[src/rtl/tinyrv1_mul_pkg.sv]
// Shared encodings for the TinyRV1 iterative multiplier control and datapath.
// Latency: none (types and constants only).
// Backpressure: n/a.
package tinyrv1_mul_pkg;

   typedef enum logic [1:0] {
      IDLE = 2'd0,
      CALC = 2'd1,
      DONE = 2'd2
   } mul_state_e;

   // A/B mux: take fresh operands or shift the held value
   localparam logic SEL_LOAD  = 1'b0;
   localparam logic SEL_SHIFT = 1'b1;

   // Result mux: zero the accumulator or add the current A
   localparam logic SEL_CLEAR = 1'b0;
   localparam logic SEL_ADD   = 1'b1;

endpackage

[src/rtl/iter_mul_counter.sv]
// Iteration counter for the shift-add multiplier; flags the last step.
// Latency: terminal is a combinational decode of the registered count.
// Backpressure: none; counts only when the controller steps.
module iter_mul_counter #(
   parameter int NBITS = 32,
   parameter int CBITS = $clog2(NBITS)
) (
   input  logic clk,
   input  logic rst,
   input  logic clear,
   input  logic inc,
   output logic terminal
);

   localparam logic [CBITS-1:0] LAST = CBITS'(NBITS - 1);

   logic [CBITS-1:0] cnt_q;
   logic [CBITS-1:0] cnt_d;

   // clear wins over inc so the last step can rewind to zero in the same edge
   always_comb begin
      cnt_d = cnt_q;
      if (clear) begin
         cnt_d = '0;
      end else if (inc) begin
         cnt_d = cnt_q + CBITS'(1);
      end
   end

   // count register, cleared asynchronously
   always_ff @(posedge clk or negedge rst) begin
      if (!rst) begin
         cnt_q <= '0;
      end else begin
         cnt_q <= cnt_d;
      end
   end

   assign terminal = (cnt_q == LAST);

endmodule

[src/rtl/iter_mul_ctrl.sv]
// Controller for the iterative shift-add multiplier: drives datapath selects/enables.
// Latency: accept to ostream_val is 2..NBITS+1 cycles, shortened when B runs out of ones.
// Backpressure: holds the product in DONE until ostream_rdy; no new operands until back in IDLE.
module iter_mul_ctrl
   import tinyrv1_mul_pkg::*;
#(
   parameter int NBITS = 32,
   parameter int CBITS = $clog2(NBITS)
) (
   input  logic clk,
   input  logic rst,
   input  logic istream_val,
   output logic istream_rdy,
   output logic ostream_val,
   input  logic ostream_rdy,
   input  logic b_lsb,
   input  logic b_zero,
   output logic a_mux_sel,
   output logic b_mux_sel,
   output logic res_mux_sel,
   output logic a_en,
   output logic b_en,
   output logic res_en
);

   mul_state_e state_q;
   mul_state_e state_d;
   logic       cnt_clr;
   logic       cnt_inc;
   logic       cnt_last;

   iter_mul_counter #(
      .NBITS (NBITS),
      .CBITS (CBITS)
   ) u_counter (
      .clk      (clk),
      .rst      (rst),
      .clear    (cnt_clr),
      .inc      (cnt_inc),
      .terminal (cnt_last)
   );

   // state register; reset drops any in-flight product
   always_ff @(posedge clk or negedge rst) begin
      if (!rst) begin
         state_q <= IDLE;
      end else begin
         state_q <= state_d;
      end
   end

   // next-state and output decode; everything is forced low while reset is held
   always_comb begin
      state_d     = state_q;
      istream_rdy = 1'b0;
      ostream_val = 1'b0;
      a_mux_sel   = SEL_LOAD;
      b_mux_sel   = SEL_LOAD;
      res_mux_sel = SEL_CLEAR;
      a_en        = 1'b0;
      b_en        = 1'b0;
      res_en      = 1'b0;
      cnt_clr     = 1'b0;
      cnt_inc     = 1'b0;

      case (state_q)
         IDLE: begin
            istream_rdy = 1'b1;
            if (istream_val) begin
               a_en    = 1'b1;
               b_en    = 1'b1;
               res_en  = 1'b1;
               cnt_clr = 1'b1;
               state_d = CALC;
            end
         end
         CALC: begin
            // B exhausted: remaining steps would add nothing, finish early
            if (b_zero) begin
               state_d = DONE;
            end else begin
               a_mux_sel   = SEL_SHIFT;
               b_mux_sel   = SEL_SHIFT;
               res_mux_sel = SEL_ADD;
               a_en        = 1'b1;
               b_en        = 1'b1;
               res_en      = b_lsb;
               if (cnt_last) begin
                  cnt_clr = 1'b1;
                  state_d = DONE;
               end else begin
                  cnt_inc = 1'b1;
               end
            end
         end
         DONE: begin
            ostream_val = 1'b1;
            if (ostream_rdy) begin
               state_d = IDLE;
            end
         end
         default: begin
            state_d = IDLE;
         end
      endcase

      if (!rst) begin
         istream_rdy = 1'b0;
         ostream_val = 1'b0;
         a_mux_sel   = 1'b0;
         b_mux_sel   = 1'b0;
         res_mux_sel = 1'b0;
         a_en        = 1'b0;
         b_en        = 1'b0;
         res_en      = 1'b0;
         cnt_clr     = 1'b0;
         cnt_inc     = 1'b0;
      end
   end

endmodule

[config.mk]
export PLATFORM = ihp-sg13g2
export DESIGN_NAME = iter_mul_ctrl
export DESIGN_NICKNAME = d
export VERILOG_FILES = /design/src/rtl/tinyrv1_mul_pkg.sv /design/src/rtl/iter_mul_counter.sv /design/src/rtl/iter_mul_ctrl.sv
export SDC_FILE = /design/constraint.sdc
export NUM_CORES = 1
export LEC_CHECK = 0
export CELL_PAD_IN_SITES_DETAIL_PLACEMENT = 2
export CELL_PAD_IN_SITES_GLOBAL_PLACEMENT = 2
export CORE_AREA = 25 25 88 91
export DETAILED_ROUTE_END_ITERATION = 7
export DIE_AREA = 0 0 113 116
export DONT_BUFFER_PORTS = 1
export HOLD_SLACK_MARGIN = 0.02
export PLACE_DENSITY = 0.52
export SYNTH_ARGS = -nofsm -noshare
export SYNTH_HDL_FRONTEND = slang
export SYNTH_SLANG_ARGS = --single-unit
export TNS_END_PERCENT = 5
[constraint.sdc]
create_clock -name clk -period 0.9 [get_ports clk]
set_clock_uncertainty 0.15 [all_clocks]
set_input_delay 0.045 -clock clk [delete_from_list [all_inputs] [get_ports clk]]
set_output_delay 0.045 -clock clk [all_outputs]
set_load 0.05 [all_outputs]
[ihp-sg13g2_excerpts/config.mk]
# From ihp-sg13g2/config.mk (excerpt)
# A value set with ?= is a default, which the design's own settings replace.
export DONT_USE_CELLS += \
sg13g2_lgcp_1 \
sg13g2_sighold \
sg13g2_slgcp_1 \
sg13g2_dfrbp_2
export IO_PLACER_V ?= Metal2
export IO_PLACER_H ?= Metal3
export CORE_MARGIN ?= 17.5
export PLACE_DENSITY ?= 0.65
export MIN_ROUTING_LAYER    ?= Metal2
export MAX_ROUTING_LAYER    ?= Metal5
[ihp-sg13g2_excerpts/tech.lef]
# From ihp-sg13g2/lef/sg13g2_tech.lef (excerpt)
LAYER Metal2
  TYPE ROUTING ;
  DIRECTION VERTICAL ;
  PITCH 0.48 ;
  WIDTH 0.20 ;
END Metal2
LAYER Metal3
  TYPE ROUTING ;
  DIRECTION HORIZONTAL ;
  PITCH 0.42 ;
  WIDTH 0.20 ;
END Metal3
LAYER Metal4
  TYPE ROUTING ;
  DIRECTION VERTICAL ;
  PITCH 0.48 ;
  WIDTH 0.20 ;
END Metal4
LAYER Metal5
  TYPE ROUTING ;
  DIRECTION HORIZONTAL ;
  PITCH 0.42 ;
  WIDTH 0.20 ;
END Metal5
# From ihp-sg13g2/lef/sg13g2_stdcell.lef (excerpt)
SITE CoreSite
  CLASS CORE ;
  SIZE 0.48 BY 3.78 ;
END CoreSite
[ihp-sg13g2_excerpts/setRC.tcl]
# From ihp-sg13g2/setRC.tcl (excerpt)
# Resistance in kohm and capacitance in pF, per um of wire. Final timing uses extracted values instead.
set_layer_rc -layer Metal2 -resistance 2.53519E-03 -capacitance 1.69121E-04
set_layer_rc -layer Metal3 -resistance 1.54329E-03 -capacitance 1.82832E-04
set_layer_rc -layer Metal4 -resistance 6.31424E-04 -capacitance 1.66454E-04
set_layer_rc -layer Metal5 -resistance 6.84051E-04 -capacitance 8.57431E-05
set_wire_rc -signal -resistance 2.07259E-03 -capacitance 1.73072E-04
set_wire_rc -clock -resistance 2.48603E-03 -capacitance 1.44812E-04
[ihp-sg13g2_excerpts/cells.lib]
/* An excerpt, not the whole library; the values are those that the flow read. It holds, for a
   selection of cell families, the type with the most instances after synthesis (run 1). Some cells
   of the worst setup path after synthesis (run 1) are included. Delay tables are given for some
   arcs of that path, cut to the rows and columns near its slews and loads. Other cells, attributes
   and tables are omitted. */
/* ihp-sg13g2/lib/sg13g2_stdcell_typ_1p20V_25C.lib */
library (sg13g2_stdcell_typ_1p20V_25C) {
  delay_model : table_lookup;
  capacitive_load_unit (1,pf);
  leakage_power_unit : "1pW";
  time_unit : "1ns";
  voltage_unit : "1V";
  nom_temperature : 25;
  nom_voltage : 1.2;
  operating_conditions (sg13g2_stdcell_typ_1p20V_25C) {
    process : 1;
    temperature : 25;
    voltage : 1.2;
  }
  lu_table_template (TIMING_DELAY_7x7ds1) {
    variable_1 : input_net_transition;
    variable_2 : total_output_net_capacitance;
  }
  cell (sg13g2_a21oi_1) {
    area : 9.072;
    cell_leakage_power : 114.477;
    pin (Y) {
      direction : "output";
      function : "!((A1*A2)+B1)";
    }
    pin (A1) {
      direction : "input";
      capacitance : 0.00301392;
    }
    pin (A2) {
      direction : "input";
      capacitance : 0.00304949;
    }
    pin (B1) {
      direction : "input";
      capacitance : 0.00287829;
    }
  }
  cell (sg13g2_buf_1) {
    area : 7.2576;
    cell_leakage_power : 110.317;
    pin (X) {
      direction : "output";
      function : "A";
      timing () {
        related_pin : "A";
        timing_sense : positive_unate;
        timing_type : combinational;
        cell_rise (TIMING_DELAY_7x7ds1) {
          index_1 ("0.3294, 0.6408");
          index_2 ("0.0234, 0.039, 0.0648, 0.108");
          values ( \
            "0.202704, 0.246186, 0.317797, 0.437829", \
            "0.249008, 0.292117, 0.363637, 0.483223" \
          );
        }
      }
    }
    pin (A) {
      direction : "input";
      capacitance : 0.00226339;
    }
  }
  cell (sg13g2_dfrbpq_1) {
    area : 48.9888;
    cell_leakage_power : 510.516;
    pin (Q) {
      direction : "output";
      function : "IQ";
      timing () {
        related_pin : "CLK";
        timing_sense : non_unate;
        timing_type : rising_edge;
        cell_fall (TIMING_DELAY_7x7ds1) {
          index_1 ("0.0186, 0.0966, 0.174");
          index_2 ("0.001, 0.0234");
          values ( \
            "0.154285, 0.209118", \
            "0.191894, 0.246853", \
            "0.217177, 0.272107" \
          );
        }
      }
    }
    pin (CLK) {
      direction : "input";
      capacitance : 0.00276968;
    }
    pin (D) {
      direction : "input";
      capacitance : 0.00141962;
    }
    pin (RESET_B) {
      direction : "input";
      capacitance : 0.00508666;
    }
    ff (IQ,IQN) {
      clear : "RESET_B'";
      clocked_on : "CLK";
      next_state : "D";
    }
  }
  cell (sg13g2_nand2b_2) {
    area : 14.5152;
    pin (Y) {
      direction : "output";
      function : "!(!A_N*B)";
      timing () {
        related_pin : "A_N";
        timing_sense : positive_unate;
        timing_type : combinational;
        cell_fall (TIMING_DELAY_7x7ds1) {
          index_1 ("0.0186, 0.0966");
          index_2 ("0.001, 0.0468");
          values ( \
            "0.0842136, 0.188233", \
            "0.122387, 0.226631" \
          );
        }
      }
    }
    pin (A_N) {
      direction : "input";
      capacitance : 0.00219968;
    }
    pin (B) {
      direction : "input";
      capacitance : 0.00561566;
    }
  }
  cell (sg13g2_nand3_1) {
    area : 9.072;
    cell_leakage_power : 87.1848;
    pin (Y) {
      direction : "output";
      function : "!(A*B*C)";
    }
    pin (A) {
      direction : "input";
      capacitance : 0.00287977;
    }
    pin (B) {
      direction : "input";
      capacitance : 0.00300949;
    }
    pin (C) {
      direction : "input";
      capacitance : 0.00297917;
    }
  }
  cell (sg13g2_nor2_1) {
    area : 7.2576;
    cell_leakage_power : 82.9235;
    pin (Y) {
      direction : "output";
      function : "!(A+B)";
      timing () {
        related_pin : "A";
        timing_sense : negative_unate;
        timing_type : combinational;
        cell_rise (TIMING_DELAY_7x7ds1) {
          index_1 ("0.0186, 0.0966");
          index_2 ("0.039, 0.0648");
          values ( \
            "0.262696, 0.410879", \
            "0.294121, 0.442904" \
          );
        }
      }
    }
    pin (A) {
      direction : "input";
      capacitance : 0.00304068;
    }
    pin (B) {
      direction : "input";
      capacitance : 0.00291906;
    }
  }
}
* Word level (Yosys, flattened, before mapping) *
Index checks and enable logic that the tools add are counted.

operators by class
  add/subtract/negate cells = 1
  eq/ne operators = 6
  muxes and demuxes = 28
  reduce and logical (&&, ||, !) cells = 3

operators with widths
  operator             count
  $mux 1               18
  $mux 5               2
  $mux 2               4
  $pmux 1 s2           3
  $pmux 2 s3           1
  $add 5x1->5 const B  1
  $eq 5x5->1 const B   1
  $ne 2x2->1 const B   2
  $ne 3x3->1 const B   1
  $reduce_and 3->1     1
  $eq 2x1->1 const B   1
  $eq 2x2->1 const B   1
  $logic_not 2->1      1
  $reduce_bool 2->1    1

word-level totals
  register bits = 7
  bits of input ports = 6
  output and inout port bits = 8
  word-level logic and storage cells = 40

* Depth between registers and ports, before layout *
Gate-level depths: netlist (run 1).

  depth in word-level cells = 7
  gate-level depth with buffers = 4
  gate-level depth less buffers = 4

* Cells and area by module *
From an unflattened synthesis (run 1), not the netlist that was laid out.

second synthesis, totals
  cell total of the unflattened synthesis = 47
  area total of the unflattened synthesis = 722.1 um2

modules (own cells, without submodules)
  module            instances  cells each  area each (um2)
  iter_mul_counter  1          22          428.2
  iter_mul_ctrl     1          25          293.9

* Least setup slack after synthesis (run 1) *
No wires, ideal clock.

  kind = flip-flop to output port
  start point = reg state_q[1]
  end point = out b_mux_sel
  arrival time = 0.999 ns
  setup slack = -0.294 ns
  cell stages (with the launch flop) = 4
  path through = dfrbpq_1 nand2b_2 nor2_1 buf_1

on the way
  word-level cells in the longest chain between the ends = 3

RTL lines
  item                    RTL line             text
  start, declared         iter_mul_ctrl.sv:26  mul_state_e state_q;
  start signal, assigned  iter_mul_ctrl.sv:48  state_q <= state_d;
  $eq 2x1->1              --
  $mux 1 (2 in a row)     --
  end, declared           iter_mul_ctrl.sv:19  output logic b_mux_sel,

Every way passes these cells.

* Worst setup path after layout (run 1) *
  start point = reg state_q[0]
  end point = reg u_counter.cnt_q[2]

on the way
  word-level cells in the longest chain between the ends = 4
  elaborated cells between the ends (all ways) = 8

RTL lines
  item                                                  RTL line                text
  $eq 2x1->1 / $logic_not 2->1 (equally long branches)  iter_mul_ctrl.sv:66     case (state_q)
  $pmux 1 s2 / $mux 1 (equally long branches)           iter_mul_ctrl.sv:66
  $mux 1                                                iter_mul_ctrl.sv:107    if (!rst) begin
  $mux 5 / $reduce_bool 2->1 (equally long branches)    --
  end signal, assigned                                  iter_mul_counter.sv:35  cnt_q <= cnt_d;
  end, declared                                         iter_mul_counter.sv:17  logic [CBITS-1:0] cnt_q;

Parallel ways exist; a longest one is shown, timed or not.
A chain may end at the register's enable or synchronous reset.

* Use of the excerpt's cells after synthesis (run 1) *
instances and area
  cell                           count  area of all instances (um2)
  dfrbpq_1                       7      342.9
  a21oi_1                        7      63.5
  nor2_1                         7      50.8
  nand3_1                        3      27.2
  buf_1                          3      21.8
  nand2b_2                       2      29.0
  types not in the excerpt (14)  24     248.5
  total                          53     783.7

* Cell delays on the worst setup path before layout (run 1) *
No wires, ideal clock.

launch
  kind = flip-flop to output port
  launch clock arrival = 0.0000 ns

arc by arc
  cell      arc       edges         input slew (ns)  fanout  load capacitance (pF)  cell delay (ns)  arrival at the output (ns)
  dfrbpq_1  CLK to Q  rise to fall  0.0000           7       0.0182                 0.1873           0.1873
  nand2b_2  A_N to Y  fall to fall  0.0637           5       0.0178                 0.1444           0.3317
  nor2_1    A to Y    fall to rise  0.0674           3       0.0546                 0.3721           0.7038
  buf_1     A to X    rise to rise  0.4579           1       0.0500                 0.2957           0.9995

end of the path
  arrival time = 0.9995 ns
  data required time = 0.7050 ns
  setup slack = -0.2945 ns

==> results of run 1 <==
[critical path: stages (launching register included)]
cell	delay, ps
dfrbpq_2	210
nand2b_2	120
a21oi_2	100
buf_2	130
a21o_1	110
a21oi_1	60
[synthesized netlist by cell type]
library cell  number  area [um2]
inv_1              3        16.3
nand3b_1           1        12.7
buf_1              3        21.8
nand3_1            3        27.2
a21o_1             1        12.7
nand2_1            2        14.5
o21ai_1            2        18.1
and2_1             1        9.07
nand2b_2           2        29.0
nand4_1            1        10.9
nand2b_1           1        9.07
nor2b_1            5        45.4
xnor2_1            2        29.0
dfrbpq_1           7         343
a22oi_1            2        21.7
a21oi_2            1        14.5
and4_2             1        16.3
a21oi_1            7        63.5
nor2_1             7        50.8
mux2_1             1        18.1
[metal layers]
layer | up-vias | global-route usage
Metal4 | 0 | 0
Metal1 | 238 | -
Metal2 | 206 | 0.0735
Metal3 | 8 | 0.0297
Metal5 | - | 0
[registers in the layout (all words and copies together), names as in the netlist]
name and cells:
state_q 2, u_counter.cnt_q 5
[what timing repair did]
item | 4_1_cts | 5_1_grt
hold endpoints to repair | 12 | 11
setup buffers | 1 | 0
setup endpoints to repair | 15 | 14
pin swaps | 2 | 2
resized for setup | 8 | 3
[worst max-delay path by stage]
stage / end / slack [ps]
after detailed placement: u_counter.cnt_q[2] / -80
final: u_counter.cnt_q[2] / -110
after floorplan: u_counter.cnt_q[2] / -210
after global routing: u_counter.cnt_q[2] / -180
after CTS: u_counter.cnt_q[2] / -120
after global placement: u_counter.cnt_q[2] / -50
[metrics by stage]
step           power [W]  hold slack, ps  setup slack, ps   util  area (um2)
2_1_floorplan   0.000986           -7.99             -207      -         791
3_3_place_gp     0.00127           -2.20            -53.9  0.252        1010
3_5_place_dp     0.00128           -1.72            -76.9  0.252        1010
4_1_cts          0.00147            -169             -120  0.277        1110
5_1_grt          0.00157            -188             -181  0.281        1120
6_report         0.00147            -168             -108  0.281        1120
[power groups by stage]
stage               clock network, W  logic, W  registers (W)
CTS                         0.000148  0.000706       0.000619
floorplan                          0  0.000356       0.000629
global route                0.000171  0.000773       0.000628
global placement                   0  0.000650       0.000618
detailed placement                 0  0.000659       0.000623
finish                      0.000146  0.000712       0.000616
[cells by family after synthesis]
kind of cell	after synthesis	share of synthesized area
compound gates	13	0.167
xor+xnor	2	0.0370
flops	7	0.438
mux	1	0.0232
buf+inv	6	0.0486
simple gates	24	0.287
[cell type report]
class	count	share of cell area
multi-input cells	40	0.387
flip-flops and latches	7	0.308
repair buffers	24	0.261
clock buffers	3	0.0242
inverters	3	0.0145
clock inverters	1	0.00484
[cells in the final DEF (no fill, tap or decap)]
master / netlist / routed
dlygate4sd3_1: 0 / 2
nand2_2: 0 / 1
nand2b_2: 2 / 2
o21ai_1: 2 / 2
nor2_2: 0 / 3
nand2b_1: 1 / 1
a21o_1: 1 / 1
a21oi_1: 7 / 5
nand4_1: 1 / 1
a22oi_1: 2 / 2
buf_8: 0 / 3
inv_1: 3 / 4
and4_2: 1 / 1
xnor2_1: 2 / 2
nor2b_2: 0 / 2
nand3_1: 3 / 3
nor2_1: 7 / 4
buf_16: 0 / 1
buf_1: 3 / 13
buf_4: 0 / 1
a21oi_2: 1 / 3
nand3b_1: 1 / 1
dfrbpq_2: 0 / 2
buf_2: 0 / 7
nand2_1: 2 / 1
and2_1: 1 / 1
dfrbpq_1: 7 / 5
nor2b_1: 5 / 3
mux2_1: 1 / 1
==> results.py, run 1 <==
metrics = {
    "setup_path": {
        "r2r_setup_slack_ps": -110,
        "end_kind": "flip-flop",
        "reg2regPathDepth": 5,
        "criticalPathCategory": "reg2reg",
        "required_ps": 780,
        "worstReg2RegEnd": "u_counter.cnt_q[2]",
        "worstPathArrival_ps": 890,
        "cp_max_fo": 5,
        "critPathLaunch": "state_q[0]",
        "reg2reg_from": "state_q[0]",
        "start_kind": "flip-flop",
    },
    "detailed_routing": {
        "vias": 452,
        "viasPerCell": 5.79,
        "drcViolationCount": 0,
        "postRouteAntennaNets": 0,
        "drtIter0Drc": 17,
        "dr_wl_metal3_um": 769,
        "top_layer": "Metal4",
        "postRouteWirelength_mm": 2.06,
        "routedWlPerCell_um": 26.4,
        "first_pass_iters": 3,
        "wl_metal4_um": 32,
        "wl_metal2_mm": 1.25,
    },
    "clock_network": {
        "cts_made_buffers": 3,
        "htreeDepth": 1,
        "cts-hold-fix-buffers": 2,
        "cts_tree": "done",
        "clock_sinks": 7,
        "clk_pin_slew_worst_paths_ps": 50,
        "cts_buffer_depth": 2,
        "cts-root-buf": "buf_2",
        "worstSkewPairLatency_ps": 160,
    },
    "sta": {
        "fin_ws_ps": -108,
        "final_hold_viol_count": 9,
        "max_freq_ghz": 0.992,
        "drv_slew": 0,
        "finalSetupViolCount": 14,
        "finalCritPeriodShare": 1.12,
        "tightest_slew_ps": 158,
        "tns_ps": -1050,
        "hold_slack_ps": -168,
        "slew_headroom": 0.937,
        "fin_crit_ps": 1010,
        "rsz0062_at_grt": "true",
        "drv_fanout": 0,
    },
    "place": {
        "dp.cells": 71,
        "port_buffers": 0,
        "dpl.hpwl_mm": 1.54,
        "gp_congestion": 0.455,
    },
    "grt": {
        "grt_usage": 0.0247,
        "antenna_found_initial": 0,
        "grt_start_max_net_pins": 12,
        "grt-ovfl-total": 0,
        "grt_pass1_wl_mm": 3.36,
        "grt_pass1_vias": 515,
    },
    "pwr": {
        "ir_drop_mv": 4.50,
        "seq_power_share": 0.418,
        "p_per_area_nw_per_um2": 1310,
        "swShare": 0.339,
        "power_switching_w": 0.000499,
        "power.internal_w": 0.000975,
        "clkPwrFrac": 0.099,
        "p_leak_nw": 184,
        "power_frac_comb": 0.483,
    },
    "die": {
        "ios": 14,
        "die_h_um": 116,
        "rows": 17,
        "nWellTaps": 0,
        "die_area_um2": 13100,
        "core-area_um2": 4010,
        "start_util": 0.195,
        "die_x_um": 113,
    },
    "synthesis": {
        "yosysSeqAreaShare": 0.438,
        "yosysWarnings": 1,
        "ys_seq_elements": 7,
        "syn_inst": 53,
        "synth_fp_nets": 59,
        "synth_area_per_cell_um2": 14.8,
        "synth_cell_types": 20,
        "syn_area_um2": 784,
    },
    "final_layout": {
        "multi_input_comb_area_um2": 435,
        "ff_latch_area_um2": 347,
        "syn_to_final_growth_pct": 43.5,
        "stdcell_count": 78,
        "diodes": 0,
        "fillers": 301,
        "drive_above_1_share": 0.333,
        "final_nets": 85,
    },
    "status": {
        "outcome": "finished, violations left",
        "violations": "hold timing, setup timing",
    },
    "flow_run": {
        "timing.max_cap.violations": 0,
    },
    "hold_path": {
        "hp-class": "in2async",
    },
}
Note: power is estimated with default switching activity, not from simulation.
==> run 2: changes to the inputs <==
- PLACE_DENSITY: 0.52 -> 0.5
- clock period: 0.9 -> 1 ns (I/O delays scaled with it)
==> run 2 against run 1 <==
  * The run still ends with hold timing, setup timing unresolved
  * Worst hold slack better by 6.0 ps
  * Die area stayed put
  * Critical path depth shrank 1
  * Core utilization decreased by 0.50 points
  * Combinational power fell by 12%
  * Register-to-register slack gained 110 ps
  * Via count down 5.1%
  * Design area is 1.8% lower
  * Sequential power down 11%
  * Sequential cell count did not move
  * Non-clock buffer count up 1
  * Critical path type is now reg2out
  * Critical endpoint is now b_en
==> results.py, run 2 (synthesized netlist as in run 1, its figures left out) <==
metrics = {
    "pwr": {
        "p_per_area_nw_per_um2": 1180,
        "power.total_w": 0.00131,
        "p_leak_nw": 182,
        "ir_drop_mv": 4.74,
    },
    "final_layout": {
        "largest_reg_flops": 5,
        "post-route-util": 0.276,
        "drive_above_1_share": 0.304,
        "fillers": 307,
        "regMostFlops": "u_counter.cnt_q",
        "ff_latch_area_um2": 347,
        "final_nets": 86,
        "syn_to_final_growth_pct": 41.0,
        "reg.largest.list": "u_counter.cnt_q (5), state_q (2)",
        "final_cell_mix": "buf_1, a21oi_1, buf_2",
        "multi_input_comb_area_um2": 426,
        "diodes": 0,
        "mostFrequentLayoutCell": "buf_1",
    },
    "setup_path": {
        "cpPeakStageDelay_ps": 210,
        "cp_max_fo": 6,
        "required_ps": 800,
        "crit_slowest_cell": "dfrbpq_2",
        "path_delay_family": "buffers and inverters",
        "criticalPathCategory": "reg2out",
        "reg2reg_from": "state_q[0]",
        "r2r_setup_slack_ps": 0,
        "reg2regPathDepth": 5,
        "worstReg2RegEnd": "u_counter.cnt_q[2]",
        "start_kind": "flip-flop",
        "path_buf_inv": 2,
        "cp_cell_sequence": "nand2b_2, a21oi_2, buf_2, buf_8",
        "end_kind": "output port",
        "worstPathArrival_ps": 810,
    },
    "hold_path": {
        "hp-class": "in2async",
    },
    "grt": {
        "grt-ovfl-total": 0,
        "antenna_found_initial": 0,
        "grt_usage": 0.0226,
        "grt_pass1_wl_mm": 3.17,
        "grt_pass1_vias": 488,
        "grt_start_max_net_pins": 12,
    },
    "sta": {
        "tightest_slew_ps": 145,
        "drv_slew": 0,
        "tns_ps": -26.9,
        "drv_fanout": 0,
        "slew_headroom": 0.942,
        "hold_slack_ps": -162,
        "finalCritPeriodShare": 1.01,
        "fin_crit_ps": 1010,
        "final_hold_viol_count": 8,
        "rsz0062_at_grt": "true",
        "finalSetupViolCount": 3,
        "max_freq_ghz": 0.987,
        "fin_ws_ps": -12.9,
    },
    "clock_network": {
        "clock_sinks": 7,
        "htreeDepth": 1,
        "worstSkewPairLatency_ps": 150,
        "cts-root-buf": "buf_2",
        "clk_pin_slew_worst_paths_ps": 60,
        "cts-hold-fix-buffers": 2,
        "cts_buffer_depth": 2,
        "cts_made_buffers": 3,
        "cts_tree": "done",
    },
    "detailed_routing": {
        "postRouteWirelength_mm": 2.00,
        "dr_wl_metal3_um": 707,
        "top_layer": "Metal4",
        "postRouteAntennaNets": 0,
        "vias": 429,
        "drcViolationCount": 0,
        "wl_metal4_um": 17,
        "routedWlPerCell_um": 25.3,
        "wl_metal2_mm": 1.28,
        "first_pass_iters": 4,
        "drtIter0Drc": 39,
        "viasPerCell": 5.43,
    },
    "die": {
        "rows": 17,
        "ios": 14,
        "die_area_um2": 13100,
        "die_x_um": 113,
        "core-area_um2": 4010,
        "die_h_um": 116,
        "nWellTaps": 0,
        "start_util": 0.195,
    },
    "status": {
        "outcome": "finished, violations left",
        "violations": "hold timing, setup timing",
    },
    "place": {
        "port_buffers": 0,
        "dpl.hpwl_mm": 1.50,
        "gp_congestion": 0.455,
    },
    "flow_run": {
        "timing.max_cap.violations": 0,
    },
}
==> run 2: final cells by class <==
type,count,share of cell area
Clock buffer,3,0.0246
Multi-Input combinational cell,40,0.386
Sequential cell,7,0.314
Timing Repair Buffer,25,0.256
Clock inverter,1,0.00493
Inverter,3,0.0148
==> run 2: power by group <==
group	switching, W	internal, W
combinational	0.000330	0.000301
clock	0.0000662	0.0000623
sequential	0.0000399	0.000510
total	0.000436	0.000873
==> run 2: metal layers <==
layer / global-route usage / vias to the layer above
Metal1: - / 237
Metal5: 0 / -
Metal2: 0.0682 / 188
Metal4: 0 / 0
Metal3: 0.0266 / 4
==> run 2: repair_timing <==
item / CTS / global route
endpoints found under the hold margin: 11 / 8
cloned: 0 / 0
pin swaps: 1 / 6
setup endpoints to repair: 10 / 14
resized for setup: 6 / 5
setup buffers: 4 / 3
==> run 2: worst max-delay path by stage <==
stage | cells past startpoint | startpoint | end
CTS | 4 | state_q[1] | a_mux_sel
detailed placement | 4 | state_q[1] | u_counter.cnt_q[2]
floorplan | 4 | state_q[1] | u_counter.cnt_q[2]
global route | 4 | state_q[0] | b_en
finish | 4 | state_q[0] | b_en
global placement | 4 | state_q[1] | u_counter.cnt_q[2]
==> run 2: stage by stage <==
stage | instances | instance area, um2 | setup slack [ps]
4_1_cts | 76 | 1060 | -8.31
5_1_grt | 79 | 1100 | -67.9
6_report | 79 | 1100 | -12.9
3_5_place_dp | 66 | 936 | 9.57
3_3_place_gp | 66 | 936 | 4.19
2_1_floorplan | 53 | 791 | -107
==> run 3: changes to the inputs <==
- ABC_AREA: not set -> 1
- PLACE_DENSITY: 0.5 -> 0.52
==> run 3 against run 2 <==
  * The run ends with setup timing unresolved
  * Total power decreased by 2.0%
  * Via count decreased by 6.5%
  * Non-clock buffer count decreased by 8
  * Synthesized cell count increased by 17%
  * Register-to-register slack got worse by 70 ps
  * Global-route usage decreased by 0.055 points
==> results.py, run 3 <==
metrics = {
    "synthesis": {
        "synth_cell_types": 17,
        "synth_area_per_cell_um2": 13.0,
        "syn_inst": 62,
        "ys_seq_elements": 7,
        "synth_comb_area_leader": "simple AND/OR/NAND/NOR gates",
        "synth.mux.area_fraction": 0,
        "synth_compound_area_frac": 0.0450,
        "synth_top_flop_cell": "dfrbpq_1",
        "syn_area_um2": 806,
        "yosysWarnings": 1,
        "yosys.area.top_type_share": 0.426,
        "yosysSeqAreaShare": 0.426,
        "synth_fp_nets": 68,
        "synth_xor_area_frac": 0.0360,
        "synth.largest_area_cell": "dfrbpq_1",
        "synthTopCellsByCount": "nand2_1, inv_1, nand3_1, dfrbpq_1",
        "synth_area_leaders": "dfrbpq_1, nand2_1, nand3_1",
        "yosysMostFrequentCell": "nand2_1",
        "synth_simple_gate_area_share": 0.378,
    },
    "setup_path": {
        "critPathLaunch": "state_q[0]",
        "start_kind": "flip-flop",
        "required_ps": 800,
        "reg2reg_from": "state_q[0]",
        "worstReg2RegEnd": "u_counter.cnt_q[1]",
        "cp_max_fo": 2,
        "reg2regPathDepth": 8,
        "r2r_setup_slack_ps": -70,
        "criticalPathCategory": "reg2out",
        "end_kind": "output port",
        "worstPathArrival_ps": 890,
    },
    "final_layout": {
        "reg.largest.list": "u_counter.cnt_q (5), state_q (2)",
        "multi_input_comb_area_um2": 372,
        "largest_reg_flops": 5,
        "ff_latch_area_um2": 347,
        "final_cell_mix": "nand2_1, inv_1, nand3_1",
        "syn_to_final_growth_pct": 29.7,
        "drive_above_1_share": 0.250,
        "mostFrequentLayoutCell": "nand2_1",
        "fillers": 305,
        "regMostFlops": "u_counter.cnt_q",
        "diodes": 0,
        "final_nets": 87,
    },
    "sta": {
        "final_hold_viol_count": 0,
        "finalCritPeriodShare": 1.09,
        "fin_crit_ps": 1090,
        "fin_ws_ps": -85.3,
        "slew_headroom": 0.909,
        "tns_ps": -638,
        "drv_slew": 0,
        "tightest_slew_ps": 227,
        "drv_fanout": 0,
        "finalSetupViolCount": 11,
        "rsz0062_at_grt": "true",
        "max_freq_ghz": 0.921,
    },
    "die": {
        "rows": 17,
        "die_h_um": 116,
        "die_x_um": 113,
        "start_util": 0.201,
        "ios": 14,
        "die_area_um2": 13100,
        "core-area_um2": 4010,
        "nWellTaps": 0,
    },
    "pwr": {
        "p_leak_nw": 187,
        "power.total_w": 0.00128,
        "swShare": 0.357,
        "seq_power_share": 0.463,
        "p_per_area_nw_per_um2": 1230,
        "power.internal_w": 0.000825,
        "power_switching_w": 0.000458,
        "ir_drop_mv": 6.52,
        "power_frac_comb": 0.429,
        "clkPwrFrac": 0.108,
    },
    "clock_network": {
        "worstSkewPairLatency_ps": 160,
        "clock_sinks": 7,
        "clk_pin_slew_worst_paths_ps": 60,
        "cts_tree": "done",
        "htreeDepth": 1,
        "cts_buffer_depth": 2,
        "cts-root-buf": "buf_2",
        "cts_made_buffers": 3,
    },
    "place": {
        "gp_congestion": 0.468,
        "dpl.hpwl_mm": 1.44,
        "port_buffers": 0,
        "pre_cts_slack_ps": -10.0,
    },
    "grt": {
        "grt_start_max_net_pins": 8,
        "grt-ovfl-total": 0,
        "antenna_found_initial": 0,
        "grt_usage": 0.0221,
        "grt_pass1_vias": 449,
        "grt_pass1_wl_mm": 2.95,
    },
    "status": {
        "violations": "setup timing",
        "outcome": "finished, violations left",
    },
    "detailed_routing": {
        "postRouteAntennaNets": 0,
        "viasPerCell": 5.01,
        "first_pass_iters": 2,
        "postRouteWirelength_mm": 1.85,
        "drtIter0Drc": 21,
        "routedWlPerCell_um": 23.2,
        "drcViolationCount": 0,
        "vias": 401,
    },
    "flow_run": {
        "timing.max_cap.violations": 0,
    },
    "hold_path": {
        "hold_path_depth": 5,
        "min_delay_worst_endpoint": "u_counter.cnt_q[4]",
        "hp-class": "in2reg",
        "hp-start": "istream_val",
    },
}
-- run 3: cell count changes in the layout (fill, tap and decap cells not counted), moves of 4 or more --
| cell | previous run | this run |
|---|---|---|
| nand2_1 | 2 | 18 |
| a21oi_1 | 6 | 0 |
| buf_1 | 14 | 7 |
| nand3_1 | 3 | 8 |
| inv_1 | 4 | 8 |
-- run 3: logic make-up after synthesis --
| kind of cell | after synthesis |
|---|---|
| flip-flops | 7 |
| AND/OR/NAND/NOR | 36 |
| XOR/XNOR | 2 |
| buffers and inverters | 14 |
| AO/OA/AOI/OAI | 3 |
-- run 3: repair_timing --
action | 4_1_cts | 5_1_grt
gates resized for setup | 4 | 2
pin swaps | 3 | 2
hold buffers | 4 | 0
endpoints found under the hold margin | 9 | 0
endpoints found under the setup margin | 12 | 13
setup buffers | 5 | 0
-- run 3: critical path, stage by stage (launching register included) --
cell	delay, ps
dfrbpq_2	220
inv_4	30
nor2_2	50
nand3_1	100
buf_1	100
inv_2	40
a21o_2	180
-- run 3: how the worst max path moves through the flow --
| stage | endpoint | slack [ps] | depth (start not counted) |
|---|---|---|---|
| after floorplan | b_en | -30 | 5 |
| after global placement | u_counter.cnt_q[1] | -9 | 6 |
| after detailed placement | u_counter.cnt_q[1] | -10 | 6 |
| after CTS | res_en | -110 | 6 |
| after global routing | b_en | -170 | 7 |
| final | res_en | -90 | 6 |
-- run 3: area by class of cell --
| class | count | area share |
|---|---|---|
| Clock buffer | 3 | 0.0260 |
| Timing Repair Buffer | 17 | 0.210 |
| Clock inverter | 1 | 0.00521 |
| Inverter | 11 | 0.0712 |
| Multi-Input combinational cell | 41 | 0.356 |
| Sequential cell | 7 | 0.332 |
-- run 3: metrics by stage --
step / instances / hold slack, ps / area, um2 / util
global route: 80 / 86.7 / 1050 / 0.261
global placement: 67 / 2.72 / 885 / 0.221
CTS: 80 / 67.1 / 1040 / 0.260
detailed placement: 67 / 2.41 / 885 / 0.221
floorplan: 62 / -2.99 / 813 / -
finish: 80 / 71.4 / 1050 / 0.261
-- run 3: routing by layer --
metal,vias to the layer above,global-route usage,wire (um)
Metal1,231,-,-
Metal2,170,0.0499,989
Metal3,0,0.0392,862
Metal4,0,0,0
Metal5,-,0,0
-- run 3: power by group through the flow --
stage | Combinational, W | Sequential, W | Clock (W)
after floorplan | 0.000348 | 0.000587 | 0
after global placement | 0.000491 | 0.000592 | 0
after detailed placement | 0.000493 | 0.000595 | 0
after CTS | 0.000555 | 0.000592 | 0.000144
after global routing | 0.000611 | 0.000602 | 0.000163
final | 0.000550 | 0.000594 | 0.000139
